$ cat config.mk
export PLATFORM = asap7
export DESIGN_NAME = motor_bridge_driver
export DESIGN_NICKNAME = d
export VERILOG_FILES = /design/src/rtl/motor_pkg.sv /design/src/rtl/motor_channel.sv /design/src/rtl/motor_bridge_driver.sv
export SDC_FILE = /design/constraint.sdc
export NUM_CORES = 1
export LEC_CHECK = 0
export ABC_AREA = 1
export ABC_CLOCK_PERIOD_IN_PS = 210
export BUFFER_PORTS_ARGS = -buffer_cell BUFx4_ASAP7_75t_R
export CORE_MARGIN = 0.5
export CORE_UTILIZATION = 39
export CORNER = BC
export CTS_BUF_LIST = BUFx2_ASAP7_75t_R
export CTS_CLUSTER_SIZE = 25
export DETAILED_ROUTE_END_ITERATION = 10
export GPL_TIMING_DRIVEN = 0
export MAX_ROUTING_LAYER = M5
export PLACE_DENSITY = 0.66
export SETUP_SLACK_MARGIN = 2.0
export SLEW_MARGIN = 10
export SYNTH_ARGS = -nofsm -noshare
export SYNTH_HDL_FRONTEND = slang
export SYNTH_SLANG_ARGS = --single-unit
export TNS_END_PERCENT = 100
$ cat constraint.sdc
# times in ps, capacitances in fF
create_clock -name clk -period 210 [get_ports clk]
set_input_delay 31.5 -clock clk [delete_from_list [all_inputs] [get_ports clk]]
set_output_delay 31.5 -clock clk [all_outputs]
set_load 2 [all_outputs]
$ cat src/rtl/motor_pkg.sv
// Shared types and constants for the motor H-bridge driver.
//   state_t   : per-channel bridge FSM state
//   DUTY_W    : width of the duty command
//   CNT_W     : width of the shared PWM counter (holds 0..255 plus headroom
//               so duty values >= PWM_PERIOD compare as "always high")
//   DIR_FWD   : direction level meaning forward
//   EN_ACTIVE : enable level meaning "run" (enables are active-low)
package motor_pkg;

   typedef enum logic [1:0] {
      S_OFF  = 2'd0,
      S_DEAD = 2'd1,
      S_FWD  = 2'd2,
      S_REV  = 2'd3
   } state_t;

   localparam int   DUTY_W    = 8;
   localparam int   CNT_W     = 9;
   localparam logic DIR_FWD   = 1'b1;
   localparam logic EN_ACTIVE = 1'b0;

endpackage

$ cat src/rtl/motor_channel.sv
// One H-bridge channel: direction FSM with dead time, PWM gating, registered
// bridge outputs and (optionally) a soft-start duty ramp.
// Optional feature: MOTOR_SOFTSTART_EN (ramps the effective duty up from 0).
// Ports:
//   clk, reset      : clock, synchronous active-high reset
//   en_q, dir_q     : registered enable (active-low) and direction
//   duty_q          : registered duty command
//   pwm_cnt         : shared PWM frame counter
//   in1, in2        : bridge inputs (forward leg, reverse leg), registered
//   busy            : channel is in dead time, registered
module motor_channel
   import motor_pkg::*;
#(
   parameter int DEAD_CYCLES = 4,
   parameter int RAMP_CYCLES = 64
) (
   input  logic              clk,
   input  logic              reset,
   input  logic              en_q,
   input  logic              dir_q,
   input  logic [DUTY_W-1:0] duty_q,
   input  logic [CNT_W-1:0]  pwm_cnt,
   output logic              in1,
   output logic              in2,
   output logic              busy
);

   localparam logic [7:0] DEAD_LAST = 8'(DEAD_CYCLES - 1);

   state_t            state_reg, state_next;
   logic [7:0]        dead_reg, dead_next;
   logic              dir_reg, dir_next;
   logic [DUTY_W-1:0] duty_eff;
   logic              pwm;
   logic              in1_next, in2_next, busy_next;

   // Zero-extended compare: a duty at or above the period never goes low.
   assign pwm = (pwm_cnt < {1'b0, duty_eff});

`ifdef MOTOR_SOFTSTART_EN
   localparam int                RAMP_W    = (RAMP_CYCLES > 1) ? $clog2(RAMP_CYCLES) : 1;
   localparam logic [RAMP_W-1:0] RAMP_LAST = RAMP_W'(RAMP_CYCLES - 1);

   logic [RAMP_W-1:0] ramp_reg;
   logic [DUTY_W-1:0] eff_reg;
   logic              drive_now, drive_next;

   assign drive_now  = (state_reg == S_FWD) || (state_reg == S_REV);
   assign drive_next = (state_next == S_FWD) || (state_next == S_REV);

   // The ramp only advances once the channel is already driving, so the
   // first step lands RAMP_CYCLES clocks after drive starts.
   always_ff @(posedge clk) begin
      if (reset || !drive_next) begin
         eff_reg  <= '0;
         ramp_reg <= '0;
      end else if (drive_now) begin
         if (duty_q < eff_reg) begin
            eff_reg <= duty_q;
         end else if (ramp_reg == RAMP_LAST) begin
            ramp_reg <= '0;
            if (eff_reg < duty_q)
               eff_reg <= eff_reg + 1'b1;
         end else begin
            ramp_reg <= ramp_reg + 1'b1;
         end
      end
   end

   assign duty_eff = eff_reg;
`else
   assign duty_eff = duty_q;
`endif

   // State register and registered outputs
   always_ff @(posedge clk) begin
      if (reset) begin
         state_reg <= S_OFF;
         dead_reg  <= '0;
         dir_reg   <= 1'b0;
         in1       <= 1'b0;
         in2       <= 1'b0;
         busy      <= 1'b0;
      end else begin
         state_reg <= state_next;
         dead_reg  <= dead_next;
         dir_reg   <= dir_next;
         in1       <= in1_next;
         in2       <= in2_next;
         busy      <= busy_next;
      end
   end

   // Next-state logic; disable outranks any direction change.
   always_comb begin
      state_next = state_reg;
      dead_next  = dead_reg;
      dir_next   = dir_reg;
      if (en_q != EN_ACTIVE) begin
         state_next = S_OFF;
         dead_next  = '0;
      end else begin
         case (state_reg)
            S_OFF: begin
               dir_next   = dir_q;
               dead_next  = '0;
               state_next = S_DEAD;
            end
            S_DEAD: begin
               if (dir_q != dir_reg) begin
                  dir_next  = dir_q;
                  dead_next = '0;
               end else if (dead_reg == DEAD_LAST) begin
                  state_next = (dir_reg == DIR_FWD) ? S_FWD : S_REV;
               end else begin
                  dead_next = dead_reg + 8'd1;
               end
            end
            default: begin
               // S_FWD / S_REV: dir_reg holds the direction being driven.
               if (dir_q != dir_reg) begin
                  dir_next   = dir_q;
                  dead_next  = '0;
                  state_next = S_DEAD;
               end
            end
         endcase
      end
   end

   // Outputs decoded from the next state; only one leg can ever be selected.
   always_comb begin
      busy_next = (state_next == S_DEAD);
      in1_next  = (state_next == S_FWD) && pwm;
      in2_next  = (state_next == S_REV) && pwm;
   end

endmodule

$ cat src/rtl/motor_bridge_driver.sv
// Dual-channel H-bridge driver for the bump-and-go controller.
// Registers the motor commands once, runs the shared PWM counter and feeds
// two identical motor_channel instances (index 0 = left, 1 = right).
// Optional feature: MOTOR_SOFTSTART_EN (per-channel soft-start duty ramp).
// Ports:
//   clk, reset            : clock, synchronous active-high reset
//   len/ren               : left/right enable, active-low
//   ldir/rdir             : left/right direction, 1 = forward
//   duty                  : duty in PWM counts, shared by both channels
//   l_in1/l_in2, r_in1/r_in2 : bridge inputs (A = forward leg, B = reverse)
//   l_busy/r_busy         : channel in dead time
module motor_bridge_driver
   import motor_pkg::*;
#(
   parameter int PWM_PERIOD  = 256,
   parameter int DEAD_CYCLES = 4,
   parameter int RAMP_CYCLES = 64
) (
   input  logic              clk,
   input  logic              reset,
   input  logic              len,
   input  logic              ldir,
   input  logic              ren,
   input  logic              rdir,
   input  logic [DUTY_W-1:0] duty,
   output logic              l_in1,
   output logic              l_in2,
   output logic              r_in1,
   output logic              r_in2,
   output logic              l_busy,
   output logic              r_busy
);

   localparam logic [CNT_W-1:0] CNT_LAST = CNT_W'(PWM_PERIOD - 1);

   logic [1:0]        en_q, dir_q;
   logic [DUTY_W-1:0] duty_q;
   logic [CNT_W-1:0]  pwm_cnt;
   logic [1:0]        in1_v, in2_v, busy_v;

   // Input registers; enables park at the inactive level in reset.
   always_ff @(posedge clk) begin
      if (reset) begin
         en_q   <= {2{~EN_ACTIVE}};
         dir_q  <= '0;
         duty_q <= '0;
      end else begin
         en_q   <= {ren, len};
         dir_q  <= {rdir, ldir};
         duty_q <= duty;
      end
   end

   always_ff @(posedge clk) begin
      if (reset || pwm_cnt == CNT_LAST)
         pwm_cnt <= '0;
      else
         pwm_cnt <= pwm_cnt + 1'b1;
   end

   for (genvar gi = 0; gi < 2; gi++) begin : g_ch
      motor_channel #(
         .DEAD_CYCLES(DEAD_CYCLES),
         .RAMP_CYCLES(RAMP_CYCLES)
      ) u_ch (
         .clk    (clk),
         .reset  (reset),
         .en_q   (en_q[gi]),
         .dir_q  (dir_q[gi]),
         .duty_q (duty_q),
         .pwm_cnt(pwm_cnt),
         .in1    (in1_v[gi]),
         .in2    (in2_v[gi]),
         .busy   (busy_v[gi])
      );
   end

   assign l_in1  = in1_v[0];
   assign l_in2  = in2_v[0];
   assign l_busy = busy_v[0];
   assign r_in1  = in1_v[1];
   assign r_in2  = in2_v[1];
   assign r_busy = busy_v[1];

endmodule

$ cat asap7_excerpts/config.mk
# From asap7/config.mk (excerpt)
# A value set with ?= is a default, which the design's own settings replace.
export DONT_USE_CELLS          = *x1p*_ASAP7* *xp*_ASAP7*
export DONT_USE_CELLS          += SDF* ICG*
export IO_PLACER_H             ?= M4
export IO_PLACER_V             ?= M5
export MIN_ROUTING_LAYER       ?= M2
export MIN_CLK_ROUTING_LAYER   ?= M4
export MAX_ROUTING_LAYER       ?= M7
$ cat asap7_excerpts/tech.lef
# From asap7/lef/asap7_tech_1x_201209.lef (excerpt)
LAYER M1
  TYPE ROUTING ;
  DIRECTION VERTICAL ;
  PITCH 0.036 ;
  WIDTH 0.018 ;
END M1
LAYER M2
  TYPE ROUTING ;
  DIRECTION HORIZONTAL ;
  WIDTH 0.018 ;
  PITCH 0.045 0.036 ;
END M2
LAYER M3
  TYPE ROUTING ;
  DIRECTION VERTICAL ;
  PITCH 0.036 ;
  WIDTH 0.018 ;
END M3
LAYER M4
  TYPE ROUTING ;
  DIRECTION HORIZONTAL ;
  PITCH 0.048 ;
  WIDTH 0.024 ;
END M4
LAYER M5
  TYPE ROUTING ;
  DIRECTION VERTICAL ;
  PITCH 0.048 ;
  WIDTH 0.024 ;
END M5
LAYER M6
  TYPE ROUTING ;
  DIRECTION HORIZONTAL ;
  PITCH 0.064 ;
  WIDTH 0.032 ;
END M6
LAYER M7
  TYPE ROUTING ;
  DIRECTION VERTICAL ;
  PITCH 0.064 ;
  WIDTH 0.032 ;
  TYPE ROUTING ;
  DIRECTION VERTICAL ;
END M7
# From asap7/lef/asap7sc7p5t_28_R_1x_220121a.lef (excerpt)
SITE asap7sc7p5t
  CLASS CORE ;
  SIZE 0.054 BY 0.270 ;
END asap7sc7p5t
$ cat asap7_excerpts/setRC.tcl
# From asap7/setRC.tcl (excerpt)
# Resistance in kohm and capacitance in fF, per um of wire. Final timing uses extracted values instead.
set_layer_rc -layer M2 -resistance 4.62311E-02 -capacitance 1.84542E-01
set_layer_rc -layer M3 -resistance 3.63251E-02 -capacitance 1.53955E-01
set_layer_rc -layer M4 -resistance 2.03083E-02 -capacitance 1.89434E-01
set_layer_rc -layer M5 -resistance 1.93005E-02 -capacitance 1.71593E-01
set_layer_rc -layer M6 -resistance 1.18619E-02 -capacitance 1.76146E-01
set_layer_rc -layer M7 -resistance 1.25311E-02 -capacitance 1.47030E-01
set_wire_rc -signal -resistance 3.23151E-02 -capacitance 1.73323E-01
set_wire_rc -clock -resistance 5.13971E-02 -capacitance 1.44549E-01
$ cat asap7_excerpts/cells.lib
/* Excerpt of the cell library that the flow read, with its values unchanged. Cells: for some kinds
   of gate, the type with the most instances after synthesis of run 1. Some cells of the worst setup
   path after synthesis of run 1 are included. Delay tables are given for some arcs of that path,
   cut to the rows and columns near its slews and loads. The other tables are samples, cut to their
   first index points. Units and nominal conditions, the same in each file, are given once. Other
   cells, attributes and tables are omitted. */
/* asap7/lib/NLDM/asap7sc7p5t_AO_RVT_FF_nldm_211120.lib.gz */
library (asap7sc7p5t_AO_RVT_FF_nldm_211120) {
  delay_model : table_lookup;
  capacitive_load_unit (1,ff);
  leakage_power_unit : "1pW";
  time_unit : "1ps";
  voltage_unit : "1V";
  input_threshold_pct_fall : 50;
  input_threshold_pct_rise : 50;
  nom_temperature : 0;
  nom_voltage : 0.77;
  output_threshold_pct_fall : 50;
  output_threshold_pct_rise : 50;
  slew_lower_threshold_pct_fall : 10;
  slew_lower_threshold_pct_rise : 10;
  slew_upper_threshold_pct_fall : 90;
  slew_upper_threshold_pct_rise : 90;
  operating_conditions (PVT_0P77V_0C) {
    process : 1;
    temperature : 0;
    voltage : 0.77;
  }
  cell (AOI21x1_ASAP7_75t_R) {
    area : 0.11664;
    leakage_power () {
      value : 80.7926;
    }
    pin (Y) {
      direction : output;
      function : "(!A1 * !B) + (!A2 * !B)";
    }
    pin (A1) {
      direction : input;
      capacitance : 1.23979;
      rise_capacitance : 1.22328;
      fall_capacitance : 1.23979;
    }
    pin (A2) {
      direction : input;
      capacitance : 1.08977;
      rise_capacitance : 1.08884;
      fall_capacitance : 1.08977;
    }
    pin (B) {
      direction : input;
      capacitance : 1.24162;
      rise_capacitance : 1.24162;
      fall_capacitance : 1.23913;
    }
  }
}
/* asap7/lib/NLDM/asap7sc7p5t_INVBUF_RVT_FF_nldm_220122.lib.gz */
library (asap7sc7p5t_INVBUF_RVT_FF_nldm_211120) {
  lu_table_template (delay_template_7x7_x1) {
    variable_1 : input_net_transition;
    variable_2 : total_output_net_capacitance;
  }
  cell (INVx1_ASAP7_75t_R) {
    area : 0.04374;
    leakage_power () {
      value : 32.6162;
    }
    pin (Y) {
      direction : output;
      function : "!A";
    }
    pin (A) {
      direction : input;
      capacitance : 0.683716;
      rise_capacitance : 0.683678;
      fall_capacitance : 0.683716;
    }
  }
  cell (INVx2_ASAP7_75t_R) {
    area : 0.05832;
    pin (Y) {
      direction : output;
      function : "!A";
      timing () {
        related_pin : "A";
        timing_sense : negative_unate;
        timing_type : combinational;
        cell_fall (delay_template_7x7_x1) {
          index_1 ("10, 20, 40");
          index_2 ("1.44, 2.88, 5.76");
          values ( \
            "5.5889, 7.70026, 11.1566", \
            "7.02784, 9.84565, 14.151", \
            "8.81972, 12.6278, 18.3764" \
          );
        }
      }
    }
    pin (A) {
      direction : input;
      capacitance : 1.32045;
      rise_capacitance : 1.31949;
      fall_capacitance : 1.32045;
    }
  }
  cell (INVx5_ASAP7_75t_R) {
    area : 0.10206;
    pin (Y) {
      direction : output;
      function : "!A";
      timing () {
        related_pin : "A";
        timing_sense : negative_unate;
        timing_type : combinational;
        cell_fall (delay_template_7x7_x1) {
          index_1 ("20, 40, 80");
          index_2 ("5.76, 11.52, 23.04");
          values ( \
            "9.01964, 12.7441, 18.609", \
            "11.4463, 16.4159, 24.1455", \
            "14.3484, 21.0467, 31.2758" \
          );
        }
      }
    }
    pin (A) {
      direction : input;
      capacitance : 3.22842;
      rise_capacitance : 3.22842;
      fall_capacitance : 3.22213;
    }
  }
}
/* asap7/lib/NLDM/asap7sc7p5t_OA_RVT_FF_nldm_211120.lib.gz */
library (asap7sc7p5t_OA_RVT_FF_nldm_211120) {
  lu_table_template (delay_template_7x7_x1) {
    variable_1 : input_net_transition;
    variable_2 : total_output_net_capacitance;
  }
  cell (OAI21x1_ASAP7_75t_R) {
    area : 0.11664;
    pin (Y) {
      direction : output;
      function : "(!A1 * !A2) + (!B)";
      timing () {
        related_pin : "A2";
        timing_sense : negative_unate;
        timing_type : combinational;
        cell_rise (delay_template_7x7_x1) {
          index_1 ("10, 20");
          index_2 ("5.76, 11.52");
          values ( \
            "21.754, 36.3768", \
            "24.1873, 38.8103" \
          );
        }
      }
    }
    pin (A1) {
      direction : input;
      capacitance : 1.23921;
      rise_capacitance : 1.23921;
      fall_capacitance : 1.22492;
    }
    pin (A2) {
      direction : input;
      capacitance : 1.07892;
      rise_capacitance : 1.07761;
      fall_capacitance : 1.07892;
    }
    pin (B) {
      direction : input;
      capacitance : 1.37889;
      rise_capacitance : 1.37827;
      fall_capacitance : 1.37889;
    }
  }
}
/* asap7/lib/NLDM/asap7sc7p5t_SIMPLE_RVT_FF_nldm_211120.lib.gz */
library (asap7sc7p5t_SIMPLE_RVT_FF_nldm_250407) {
  lu_table_template (delay_template_7x7) {
    variable_1 : input_net_transition;
    variable_2 : total_output_net_capacitance;
  }
  cell (AND3x2_ASAP7_75t_R) {
    area : 0.10206;
    pin (Y) {
      direction : output;
      function : "(A * B * C)";
      timing () {
        related_pin : "A";
        timing_sense : positive_unate;
        timing_type : combinational;
        cell_rise (delay_template_7x7) {
          index_1 ("5, 10, 20, 40");
          index_2 ("1.44, 2.88, 5.76");
          values ( \
            "19.7908, 22.7188, 27.5813", \
            "21.0839, 24.0122, 28.8687", \
            "23.8646, 26.776, 31.6239", \
            "28.2914, 31.2559, 36.2005" \
          );
        }
      }
    }
    pin (A) {
      direction : input;
      capacitance : 0.654126;
      rise_capacitance : 0.653265;
      fall_capacitance : 0.654126;
    }
    pin (B) {
      direction : input;
      capacitance : 0.612335;
      rise_capacitance : 0.612335;
      fall_capacitance : 0.60135;
    }
    pin (C) {
      direction : input;
      capacitance : 0.645518;
      rise_capacitance : 0.645518;
      fall_capacitance : 0.633676;
    }
  }
  cell (NAND2x1_ASAP7_75t_R) {
    area : 0.08748;
    cell_leakage_power : 73.0228;
    leakage_power () {
      value : 73.0228;
    }
    pin (Y) {
      direction : output;
      function : "(!A) + (!B)";
      timing () {
        related_pin : "B";
        timing_sense : negative_unate;
        timing_type : combinational;
        cell_fall (delay_template_7x7) {
          index_1 ("10, 20");
          index_2 ("1.44, 2.88");
          values ( \
            "8.04685, 11.0664", \
            "9.95867, 13.8238" \
          );
        }
      }
    }
    pin (A) {
      direction : input;
      capacitance : 1.07898;
      rise_capacitance : 1.07898;
      fall_capacitance : 1.04531;
    }
    pin (B) {
      direction : input;
      capacitance : 1.08055;
      rise_capacitance : 1.07894;
      fall_capacitance : 1.08055;
    }
  }
  cell (NOR2x1_ASAP7_75t_R) {
    area : 0.08748;
    cell_leakage_power : 45.8729;
    leakage_power () {
      value : 45.8729;
    }
    pin (Y) {
      direction : output;
      function : "(!A * !B)";
      timing () {
        related_pin : "B";
        timing_sense : negative_unate;
        timing_type : combinational;
        cell_rise (delay_template_7x7) {
          index_1 ("5, 10, 20");
          index_2 ("0.72, 1.44, 2.88");
          values ( \
            "5.97304, 7.93538, 11.7201", \
            "7.35075, 9.4301, 13.2457", \
            "9.11875, 11.9025, 16.3684" \
          );
        }
      }
    }
    pin (A) {
      direction : input;
      capacitance : 1.08944;
      rise_capacitance : 1.05275;
      fall_capacitance : 1.08944;
    }
    pin (B) {
      direction : input;
      capacitance : 1.10419;
      rise_capacitance : 1.10419;
      fall_capacitance : 1.10223;
    }
  }
}
/* asap7/lib/NLDM/asap7sc7p5t_SEQ_RVT_FF_nldm_220123.lib */
library (asap7sc7p5t_SEQ_RVT_FF_nldm_220123) {
  lu_table_template (delay_template_7x7) {
    variable_1 : input_net_transition;
    variable_2 : total_output_net_capacitance;
  }
  power_lut_template (passive_power_template_7x1) {
    variable_1 : input_transition_time;
  }
  cell (DFFHQNx1_ASAP7_75t_R) {
    area : 0.2916;
    leakage_power () {
      value : 150.698;
    }
    pin (QN) {
      direction : output;
      function : "IQN";
      timing () {
        related_pin : "CLK";
        timing_sense : non_unate;
        timing_type : rising_edge;
        cell_fall (delay_template_7x7) {
          index_1 ("5, 10");
          index_2 ("1.44, 2.88, 5.76");
          values ( \
            "35.789, 41.5655, 50.4255", \
            "37.3171, 43.095, 51.954" \
          );
        }
      }
    }
    pin (CLK) {
      direction : input;
      capacitance : 0.52201;
      rise_capacitance : 0.517449;
      fall_capacitance : 0.52201;
      internal_power () {
        when : "(!D * !QN)";
        fall_power (passive_power_template_7x1) {
          index_1 ("5, 10");
          values ( \
            "0.729938, 0.724046" \
          );
        }
      }
    }
    pin (D) {
      direction : input;
      capacitance : 0.62135;
      rise_capacitance : 0.62135;
      fall_capacitance : 0.619256;
    }
    ff (IQN,IQNN) {
      clocked_on : "CLK";
      next_state : "!D";
    }
  }
}
Word-level counts from Yosys, hierarchy flattened
Cells that the tools add are included.
{"block": "totals", "output_inout_bits": 6, "ff_bits": 49, "word_cells": 78}
{"block": "op_classes", "reduce_logical": 17, "n_addsub": 3, "bitwise_logic": 2, "eq_ne": 15, "n_lt_le_gt_ge": 1, "n_mux": 24}
{"operator": "$mux W8", "n": 6}
{"operator": "$pmux W8 S2", "n": 2}
{"operator": "$add A8 B1 Y8 const B", "n": 2}
{"operator": "$eq A8 B2 Y1 const B", "n": 2}
{"operator": "$mux W2", "n": 8}
{"operator": "$add A9 B1 Y9 const B", "n": 1}
{"operator": "$eq A9 B8 Y1 const B", "n": 1}
{"operator": "$lt A9 B8 Y1", "n": 1}
{"operator": "$eq A2 B1 Y1 const B", "n": 4}
{"operator": "$eq A2 B2 Y1 const B", "n": 4}
{"operator": "$pmux W2 S2", "n": 2}
{"operator": "$reduce_and A2 Y1", "n": 4}
{"operator": "$mux W1", "n": 6}
{"operator": "$ne A3 B2 Y1 const B", "n": 2}
{"operator": "$reduce_bool A3 Y1", "n": 2}
{"operator": "$logic_and A1 B1 Y1", "n": 4}
{"operator": "$logic_not A2 Y1", "n": 2}
{"operator": "$reduce_bool A2 Y1", "n": 2}
{"operator": "$reduce_or A2 Y1", "n": 2}
{"operator": "$ne A1 B1 Y1", "n": 2}
{"operator": "$not A1 Y1", "n": 2}
{"operator": "$logic_or A1 B1 Y1", "n": 1}

Depth between registers and ports, before layout
Gate-level depths: netlist of run 1.
{"block": "logic_depth", "depth_word": 7, "mapped_depth": 9, "mapped_depth_nobuf": 9}

By module
Synthesis of run 1 repeated with hierarchy kept, for this count alone.
{"block": "unflattened", "cells_unflattened": 328, "hier_area_um2": 40.212}
{"module": "motor_channel", "area_per_inst_um2": 14.259, "n_inst": 2, "cells_each": 120}
{"module": "motor_bridge_driver", "area_per_inst_um2": 11.693, "n_inst": 1, "cells_each": 88}

Worst setup path before layout of run 1
OpenSTA, ideal clock, no wires.
{"block": "synth_path", "path_type": "flip-flop to flip-flop", "from": "register g_ch[0].u_ch.dead_reg[0]", "to": "register g_ch[0].u_ch.dead_reg[1]", "path_stages_with_launch": 9, "slack_ps": 23.4, "arrival_ps": 171.4, "n_path_buf": 0, "period_less_slack_ps": 186.6, "required_time_ps": 194.8, "path_cell_list": "DFFHQNx1 NOR2x2 INVx2 NOR2x1 NAND2x1 OAI21x1 INVx5 NAND2x1 AND3x2"}
{"block": "synth_between", "elab_chain_len": 4, "elab_cells_between_ends": 7, "cone_classes": "add/sub (1); eq/ne (2); mux (3); reduce/logical (1)"}
{"element": "from (decl)", "line": "motor_channel.sv:31", "rtl": "logic [7:0] dead_reg, dead_next;"}
{"element": "from (signal assigned)", "line": "motor_channel.sv:86", "rtl": "dead_reg <= dead_next;"}
{"element": "$add A8 B1 Y8", "line": "motor_channel.sv:116", "rtl": "dead_next = dead_reg + 8'd1;"}
{"element": "$mux W8", "line": "motor_channel.sv:113", "rtl": "end else if (dead_reg == DEAD_LAST) begin"}
{"element": "$mux W8", "line": "motor_channel.sv:110", "rtl": "if (dir_q != dir_reg) begin"}
{"element": "$pmux W8 S2", "line": "motor_channel.sv:103", "rtl": "case (state_reg)"}
Parallel ways exist; a longest one is shown, timed or not. The select of a mux whose other input is x is not followed.
A chain may end at the register's enable or synchronous reset.

Worst setup path after layout of run 1
{"block": "layout_path", "from": "register g_ch[0].u_ch.dead_reg[0]", "to": "register g_ch[0].u_ch.dead_reg[4]"}
Same word-level chain as after synthesis.

The excerpt's cells in the synthesized netlist of run 1
{"cell_type": "DFFHQNx1", "n": 49, "total_area_um2": 14.288}
{"cell_type": "INVx1", "n": 46, "total_area_um2": 2.012}
{"cell_type": "NOR2x1", "n": 33, "total_area_um2": 2.887}
{"cell_type": "NAND2x1", "n": 32, "total_area_um2": 2.799}
{"cell_type": "AOI21x1", "n": 24, "total_area_um2": 2.799}
{"cell_type": "OAI21x1", "n": 14, "total_area_um2": 1.633}
{"cell_type": "AND3x2", "n": 2, "total_area_um2": 0.204}
{"cell_type": "INVx2", "n": 2, "total_area_um2": 0.117}
{"cell_type": "INVx5", "n": 1, "total_area_um2": 0.102}
{"cell_type": "types not in the excerpt (19)", "n": 75, "total_area_um2": 8.865}
{"cell_type": "total", "n": 278, "total_area_um2": 35.706}

Slew, load and delay along the worst setup path after synthesis of run 1
OpenSTA, ideal clock, no wires.
{"block": "synth_path_start", "path_type": "flip-flop to flip-flop", "launch_clk_at_ps": 0.0}
{"cell_type": "DFFHQNx1", "arc": "CLK->QN", "edge_in_out": "rise->fall", "input_slew_ps": 0.0, "load_fF": 4.65, "cell_delay_ps": 45.5}
{"cell_type": "NOR2x2", "arc": "A->Y", "edge_in_out": "fall->rise", "input_slew_ps": 33.0, "load_fF": 4.81, "cell_delay_ps": 16.9}
{"cell_type": "INVx2", "arc": "A->Y", "edge_in_out": "rise->fall", "input_slew_ps": 22.3, "load_fF": 1.10, "cell_delay_ps": 6.5}
{"cell_type": "NOR2x1", "arc": "B->Y", "edge_in_out": "fall->rise", "input_slew_ps": 7.7, "load_fF": 1.08, "cell_delay_ps": 7.7}
{"cell_type": "NAND2x1", "arc": "B->Y", "edge_in_out": "rise->fall", "input_slew_ps": 10.6, "load_fF": 2.18, "cell_delay_ps": 9.7}
{"cell_type": "OAI21x1", "arc": "A2->Y", "edge_in_out": "fall->rise", "input_slew_ps": 13.4, "load_fF": 10.61, "cell_delay_ps": 34.9}
{"cell_type": "INVx5", "arc": "A->Y", "edge_in_out": "rise->fall", "input_slew_ps": 66.3, "load_fF": 7.03, "cell_delay_ps": 14.7}
{"cell_type": "NAND2x1", "arc": "B->Y", "edge_in_out": "fall->rise", "input_slew_ps": 19.6, "load_fF": 1.74, "cell_delay_ps": 13.7}
{"cell_type": "AND3x2", "arc": "A->Y", "edge_in_out": "rise->rise", "input_slew_ps": 18.5, "load_fF": 0.62, "cell_delay_ps": 21.8}
{"block": "synth_capture", "arrival_ps": 171.4, "required_time_ps": 194.8, "slack_ps": 23.4}

==> results.sh, run 1 <==
export IMPL_ys_warn_count=1
export IMPL_period_minus_slack_ps=200
export IMPL_io_pin_count=20
export IMPL_wire_per_inst_um=1.24
export IMPL_synthXorXnorAreaFrac_pct=4.08
export IMPL_drc=0
export IMPL_final_cell_mix="49 x DFFHQNx1, 46 x INVx1, 33 x NOR2x1, 32 x NAND2x1, 24 x AOI21x1"
export IMPL_hp_class="input pin to register"
export IMPL_synth_cell_types=28
export IMPL_area_growth_pct=14.5
export IMPL_p_leak_uw=0.0241
export IMPL_finish_instance_area_um2=40.9
export IMPL_synth_simple_area_share_pct=30.6
export IMPL_drtIter0Drc=6
export IMPL_start_util_pct=39.8
export IMPL_diodes=0
export IMPL_cts_root_buf="BUFx2"
export IMPL_routed_wl_um=475
export IMPL_nets=326
export IMPL_synth_seq_cells=49
export IMPL_cts_buffer_depth=2
export IMPL_clk_latency_ps=44
export IMPL_synth_compound_gate_area_share_pct=18.2
export IMPL_final_antenna_net_count=0
export IMPL_portBuffers=18
export IMPL_fmax_ghz=5.00
export IMPL_overflow=0
export IMPL_dieWidth_um=10.6
export IMPL_dieHeight_um=10.6
export IMPL_slew_headroom_pct=75.3
export IMPL_worstSetupPathType="register to register"
export IMPL_rsz0062_at_grt="no"
export IMPL_num_rows=35
export IMPL_synthCells=278
export IMPL_htreeDepth=2
export IMPL_whs_ps=2.67
export IMPL_setup_viol=0
export IMPL_worstPathArrival_ps=237
export IMPL_grt_pass1_wl_um=813
export IMPL_power_density_mw_per_mm2=14600
export IMPL_finalCritPeriodShare_pct=95.3
export IMPL_clk_pin_slew_ps=36
export IMPL_drive_above_1_share_pct=25.6
export IMPL_report_final_hold_viol_count=0
export IMPL_reg2reg_from="g_ch[0].u_ch.dead_reg[0]"
export IMPL_setup_tns_ps=0
export IMPL_grt_start_max_net_pins=17
export IMPL_maxSlewViolCount=0
export IMPL_rrSetupSlack_ps=10
export IMPL_final_common_cell="DFFHQNx1"
export IMPL_synth_comb_area_leader="simple AND/OR/NAND/NOR gates"
export IMPL_fin_skew_ps=5.57
export IMPL_fin_cells=383
export IMPL_grt_pass1_vias=2011
export IMPL_crit_required_ps=247
export IMPL_grt_usage_pct=7.29
export IMPL_status="finished, final reports clean"
export IMPL_syn_area_per_cell_um2=0.128
export IMPL_largest_register_ffs=16
export IMPL_min_delay_start="duty[5]"
export IMPL_cts_tree="built"
export IMPL_synthAdderAreaFrac_pct=0
export IMPL_synth_nets=292
export IMPL_critPathMaxFanout=9
export IMPL_globalplace_congestion=0.521
export IMPL_reg2reg_depth=8
export IMPL_endpoint_kind="register"
export IMPL_dr_pass1_iters=2
export IMPL_dp_cells=366
export IMPL_placed_area_um2=39.6
export IMPL_ir_drop_mv=3.37
export IMPL_viasPerCell=5.41
export IMPL_syn_area_um2=35.7
export IMPL_die_area_um2=112
export IMPL_drv_cap=0
export IMPL_place_hpwl_um=372
export IMPL_vias=2071
export IMPL_holdPathEnd="duty_q[5]"
export IMPL_core_area_um2=89.8
export IMPL_worstReg2RegEnd="g_ch[0].u_ch.dead_reg[4]"
export IMPL_cts_buffers=5
export IMPL_cp_start_kind="register"
export IMPL_hold_depth=2
export IMPL_worstMarginPinSlew_ps=79.0
export IMPL_seq_area_frac_synth_pct=40.0
export IMPL_clock_sinks=49
[cells by family (layout without fill, tap and decap cells)]
| group | count (synthesis) | count (layout) |
|---|---|---|
| AND/OR/NAND/NOR | 109 | 109 |
| AO/OA/AOI/OAI | 58 | 58 |
| buffers and inverters | 53 | 88 |
| flip-flops | 49 | 49 |
| XOR/XNOR | 9 | 9 |
[worst max-delay path by stage]
stage,startpoint,endpoint,slack [ps],depth (start not counted)
2_1_floorplan,g_ch[0].u_ch.dead_reg[0],g_ch[0].u_ch.dead_reg[1],23,8
3_3_place_gp,g_ch[0].u_ch.dead_reg[0],g_ch[0].u_ch.dead_reg[1],10,8
3_5_place_dp,g_ch[0].u_ch.dead_reg[0],g_ch[0].u_ch.dead_reg[1],9,8
4_1_cts,g_ch[0].u_ch.dead_reg[0],g_ch[0].u_ch.dead_reg[4],10,8
5_1_grt,g_ch[0].u_ch.dead_reg[0],g_ch[0].u_ch.dead_reg[4],3,8
6_report,g_ch[0].u_ch.dead_reg[0],g_ch[0].u_ch.dead_reg[4],10,8
[cells in the mapped netlist, drive strengths merged]
| library cell | n | share of area [%] |
|---|---|---|
| INV | 50 | 6.5 |
| OR3 | 1 | 0.24 |
| NOR3 | 5 | 2.2 |
| NOR2 | 36 | 9.3 |
| AOI211 | 1 | 0.49 |
| AND2 | 12 | 2.9 |
| AO21 | 11 | 2.7 |
| OR2 | 3 | 0.73 |
| NAND3 | 8 | 3.6 |
| AND3 | 7 | 1.8 |
| XNOR2 | 3 | 1.4 |
| OA21 | 5 | 1.4 |
| OR4 | 1 | 0.29 |
| OA211 | 1 | 0.33 |
| XOR2 | 6 | 2.7 |
| OAI21 | 14 | 4.6 |
| OAI22 | 2 | 0.82 |
| DFFHQN | 49 | 40 |
| AOI21 | 24 | 7.8 |
| NAND2 | 36 | 9.5 |
| BUF | 3 | 0.61 |
[layout make-up]
cell class / count / area (µm²)
Buffer: 3 / 0.219
Clock buffer: 5 / 0.365
Clock inverter: 3 / 0.262
Fill cell: 455 / 48.9
Inverter: 50 / 2.32
Multi-Input combinational cell: 176 / 18.9
Sequential cell: 49 / 14.3
Tap cell: 70 / 2.04
Timing Repair Buffer: 27 / 2.49
[report_power, final]
part | switching, µW | internal (µW)
Combinational | 32.8 | 31.7
Clock | 125 | 42.9
Sequential | 8.20 | 357
Total | 166 | 432
[routing by layer]
layer | routed length [µm] | track usage (%)
M7 | 0 | -
M6 | 0 | -
M5 | 10 | 1.71
M4 | 21 | 1.72
M3 | 232 | 10.8
M2 | 210 | 13.2
[per-stage QoR]
| stage | utilization (%) | worst slack, ps | total power [µW] |
|---|---|---|---|
| floorplan | - | 23.4 | 427 |
| global placement | 44.1 | 9.83 | 440 |
| detailed placement | 44.1 | 9.20 | 440 |
| CTS | 44.8 | 9.97 | 599 |
| global route | 45.5 | 2.74 | 613 |
| finish | 45.5 | 9.95 | 598 |
[worst max-delay path: stages (launching register included)]
cell      delay [ps]
DFFHQNx1          55
NOR2x2            18
INVx2              7
NOR2x1             8
NAND2x1           10
OAI21x1           39
INVx5             17
NAND2x1           15
AND3x2            21
[what timing repair did]
action	4_1_cts	5_1_grt
hold buffers	0	9
hold endpoints to repair	0	9
gates resized for setup	0	0
setup buffers	0	0
Power figures use the tool's default switching activity.
==> run 2: changes to the inputs <==
--- a/config.mk
+++ b/config.mk
@@ -6,7 +6,7 @@
 export NUM_CORES = 1
 export LEC_CHECK = 0
 export ABC_AREA = 1
-export ABC_CLOCK_PERIOD_IN_PS = 210
+export ABC_CLOCK_PERIOD_IN_PS = 190
 export BUFFER_PORTS_ARGS = -buffer_cell BUFx4_ASAP7_75t_R
 export CORE_MARGIN = 0.5
 export CORE_UTILIZATION = 39
==> constraint.sdc (replaced) <==
# times in ps, capacitances in fF
create_clock -name clk -period 190 [get_ports clk]
set_input_delay 28.5 -clock clk [delete_from_list [all_inputs] [get_ports clk]]
set_output_delay 28.5 -clock clk [all_outputs]
set_load 2 [all_outputs]
==> run 2 against run 1 <==
Effect of this change:
- core utilization up 1.0 points
- via count up 1.8%
- count of clock-buffer cells in the layout unchanged
- global-route usage up 0.23 points
- sequential power up 10%
- final cell count up 1.8%
- critical path type unchanged
- largest cell class unchanged
- largest power group unchanged
==> results.sh, run 2 (synthesis gave the netlist of run 1 again) <==
export IMPL_largest_register_ffs=16
export IMPL_intPower_uw=480
export IMPL_fin_util_pct=46.5
export IMPL_drv_cap=0
export IMPL_num_rows=35
export IMPL_drive_above_1_share_pct=28.7
export IMPL_portBuffers=18
export IMPL_core_area_um2=89.8
export IMPL_max_stage_delay_ps=55
export IMPL_worstMarginPinSlew_ps=68.6
export IMPL_clock_sinks=49
export IMPL_final_cell_mix="46 x INVx1, 46 x DFFHQNx1, 33 x NOR2x1, 31 x NAND2x1, 24 x AOI21x1"
export IMPL_place_ws_ps=-10.8
export IMPL_dr_pass1_iters=2
export IMPL_pwr_share_seq_pct=60.8
export IMPL_vias=2108
export IMPL_fmax_ghz=5.53
export IMPL_power_frac_comb_pct=11.3
export IMPL_fin_ws_ps=9.10
export IMPL_power_density_mw_per_mm2=15900
export IMPL_crit_required_ps=227
export IMPL_ir_drop_mv=3.74
export IMPL_die_area_um2=112
export IMPL_period_minus_slack_ps=181
export IMPL_crit_family="simple AND/OR/NAND/NOR gates"
export IMPL_dieHeight_um=10.6
export IMPL_switchingPower_uw=184
export IMPL_nets=333
export IMPL_fin_skew_ps=5.59
export IMPL_cts_tree="built"
export IMPL_htreeDepth=2
export IMPL_final_antenna_net_count=0
export IMPL_area_growth_pct=17.1
export IMPL_clk_pin_slew_ps=36
export IMPL_grt_start_max_net_pins=17
export IMPL_slew_headroom_pct=78.6
export IMPL_setup_viol=0
export IMPL_worstSetupPathType="register to register"
export IMPL_status="finished, final reports clean"
export IMPL_dieWidth_um=10.6
export IMPL_cts_buffer_depth=2
export IMPL_diodes=0
export IMPL_grt_pass1_vias=2082
export IMPL_clockPowerShare_pct=27.8
export IMPL_worstPathCellList="NOR2x2 -> INVx2 -> NOR2x1 -> NAND2x1 -> OAI21x1 -> INVx5 -> NAND2x1 -> AND3x2"
export IMPL_hp_class="input pin to register"
export IMPL_critical_path_buf_inv_count=2
export IMPL_cpMostUsedCell="NAND2x1"
export IMPL_endpoint_kind="register"
export IMPL_finalCritPeriodShare_pct=95.2
export IMPL_critPathMaxFanout=6
export IMPL_start_util_pct=39.8
export IMPL_grt_usage_pct=7.53
export IMPL_grt_pass1_wl_um=840
export IMPL_drtIter0Drc=13
export IMPL_io_pin_count=20
export IMPL_wire_per_inst_um=1.23
export IMPL_routed_wl_um=478
export IMPL_cts_buffers=5
export IMPL_cp_slowest_cell="DFFHQNx2"
export IMPL_clk_latency_ps=44
export IMPL_maxSlewViolCount=0
export IMPL_report_final_hold_viol_count=0
export IMPL_overflow=0
export IMPL_whs_ps=2.69
export IMPL_sw_frac_of_total_pct=27.7
export IMPL_globalplace_congestion=0.521
export IMPL_cts_root_buf="BUFx2"
export IMPL_worstPathArrival_ps=218
export IMPL_place_hpwl_um=372
export IMPL_rsz0062_at_grt="no"
export IMPL_cp_start_kind="register"
export IMPL_design_power_total_uw=664
export IMPL_p_leak_uw=0.0251
export IMPL_viasPerCell=5.41
export IMPL_drc=0
==> run 2: cell types whose count changed in the layout (fill, tap and decap cells not counted), sizes merged <==
cell  before  now
BUF       35   42
==> run 2: area by class of cell <==
cell class | count | area (µm²)
fillers | 452 | 48.0
multi-input cells | 176 | 19.1
flip-flops and latches | 49 | 14.3
repair buffers | 34 | 3.19
inverters | 50 | 2.32
well taps | 70 | 2.04
clock buffers | 5 | 0.365
clock inverters | 3 | 0.262
plain buffers | 3 | 0.219
==> run 2: metal layers <==
layer  up-vias  wire, µm  global-route usage, %
M1         945         -                      -
M2        1112       213                   13.2
M3          39       238                   11.5
M4          12        17                   1.83
M5           0         9                   1.67
M6           0         0                      -
M7           -         0                      -
==> run 2: worst register-to-register path, delay by kind of cell (launching register included) <==
kind	cells	stage delay, ps
AO/OA/AOI/OAI	1	26
flip-flops	1	55
AND/OR/NAND/NOR	5	72
buffers and inverters	2	22
==> run 2: metrics by stage <==
step | setup TNS [ps] | cell area, µm² | instances
finish | 0 | 41.8 | 390
detailed placement | -54.2 | 39.6 | 366
global route | 0 | 41.8 | 390
global placement | -44.3 | 39.6 | 366
floorplan | 0 | 35.7 | 278
CTS | 0 | 41.4 | 387
==> run 2: power groups by stage <==
stage          Sequential (µW)  Combinational [µW]  Clock [µW]
2_1_floorplan              418                54.1           0
3_3_place_gp               419                67.4           0
3_5_place_dp               419                67.9           0
4_1_cts                    405                73.5         189
5_1_grt                    405                79.0         198
6_report                   404                75.3         185
==> run 2: worst paths after layout <==
check	from	slack, ps	depth (start not counted)	end
worst max-delay path	g_ch[0].u_ch.dead_reg[0]	9	8	g_ch[0].u_ch.dead_reg[4]
worst max register to register	g_ch[0].u_ch.dead_reg[0]	9	8	g_ch[0].u_ch.dead_reg[4]
worst min register to register	en_q[1]	31	1	g_ch[1].u_ch.dir_reg
worst min-delay path	reset	3	2	g_ch[1].u_ch.state_reg[0]
==> run 2: what timing repair did <==
item / CTS / global route
pin swaps: 2 / 0
endpoints found under the hold margin: 10 / 1
hold buffers: 10 / 1
cloned: 0 / 0
setup buffers: 3 / 2
setup endpoints to repair: 15 / 13
gates resized for setup: 3 / 2
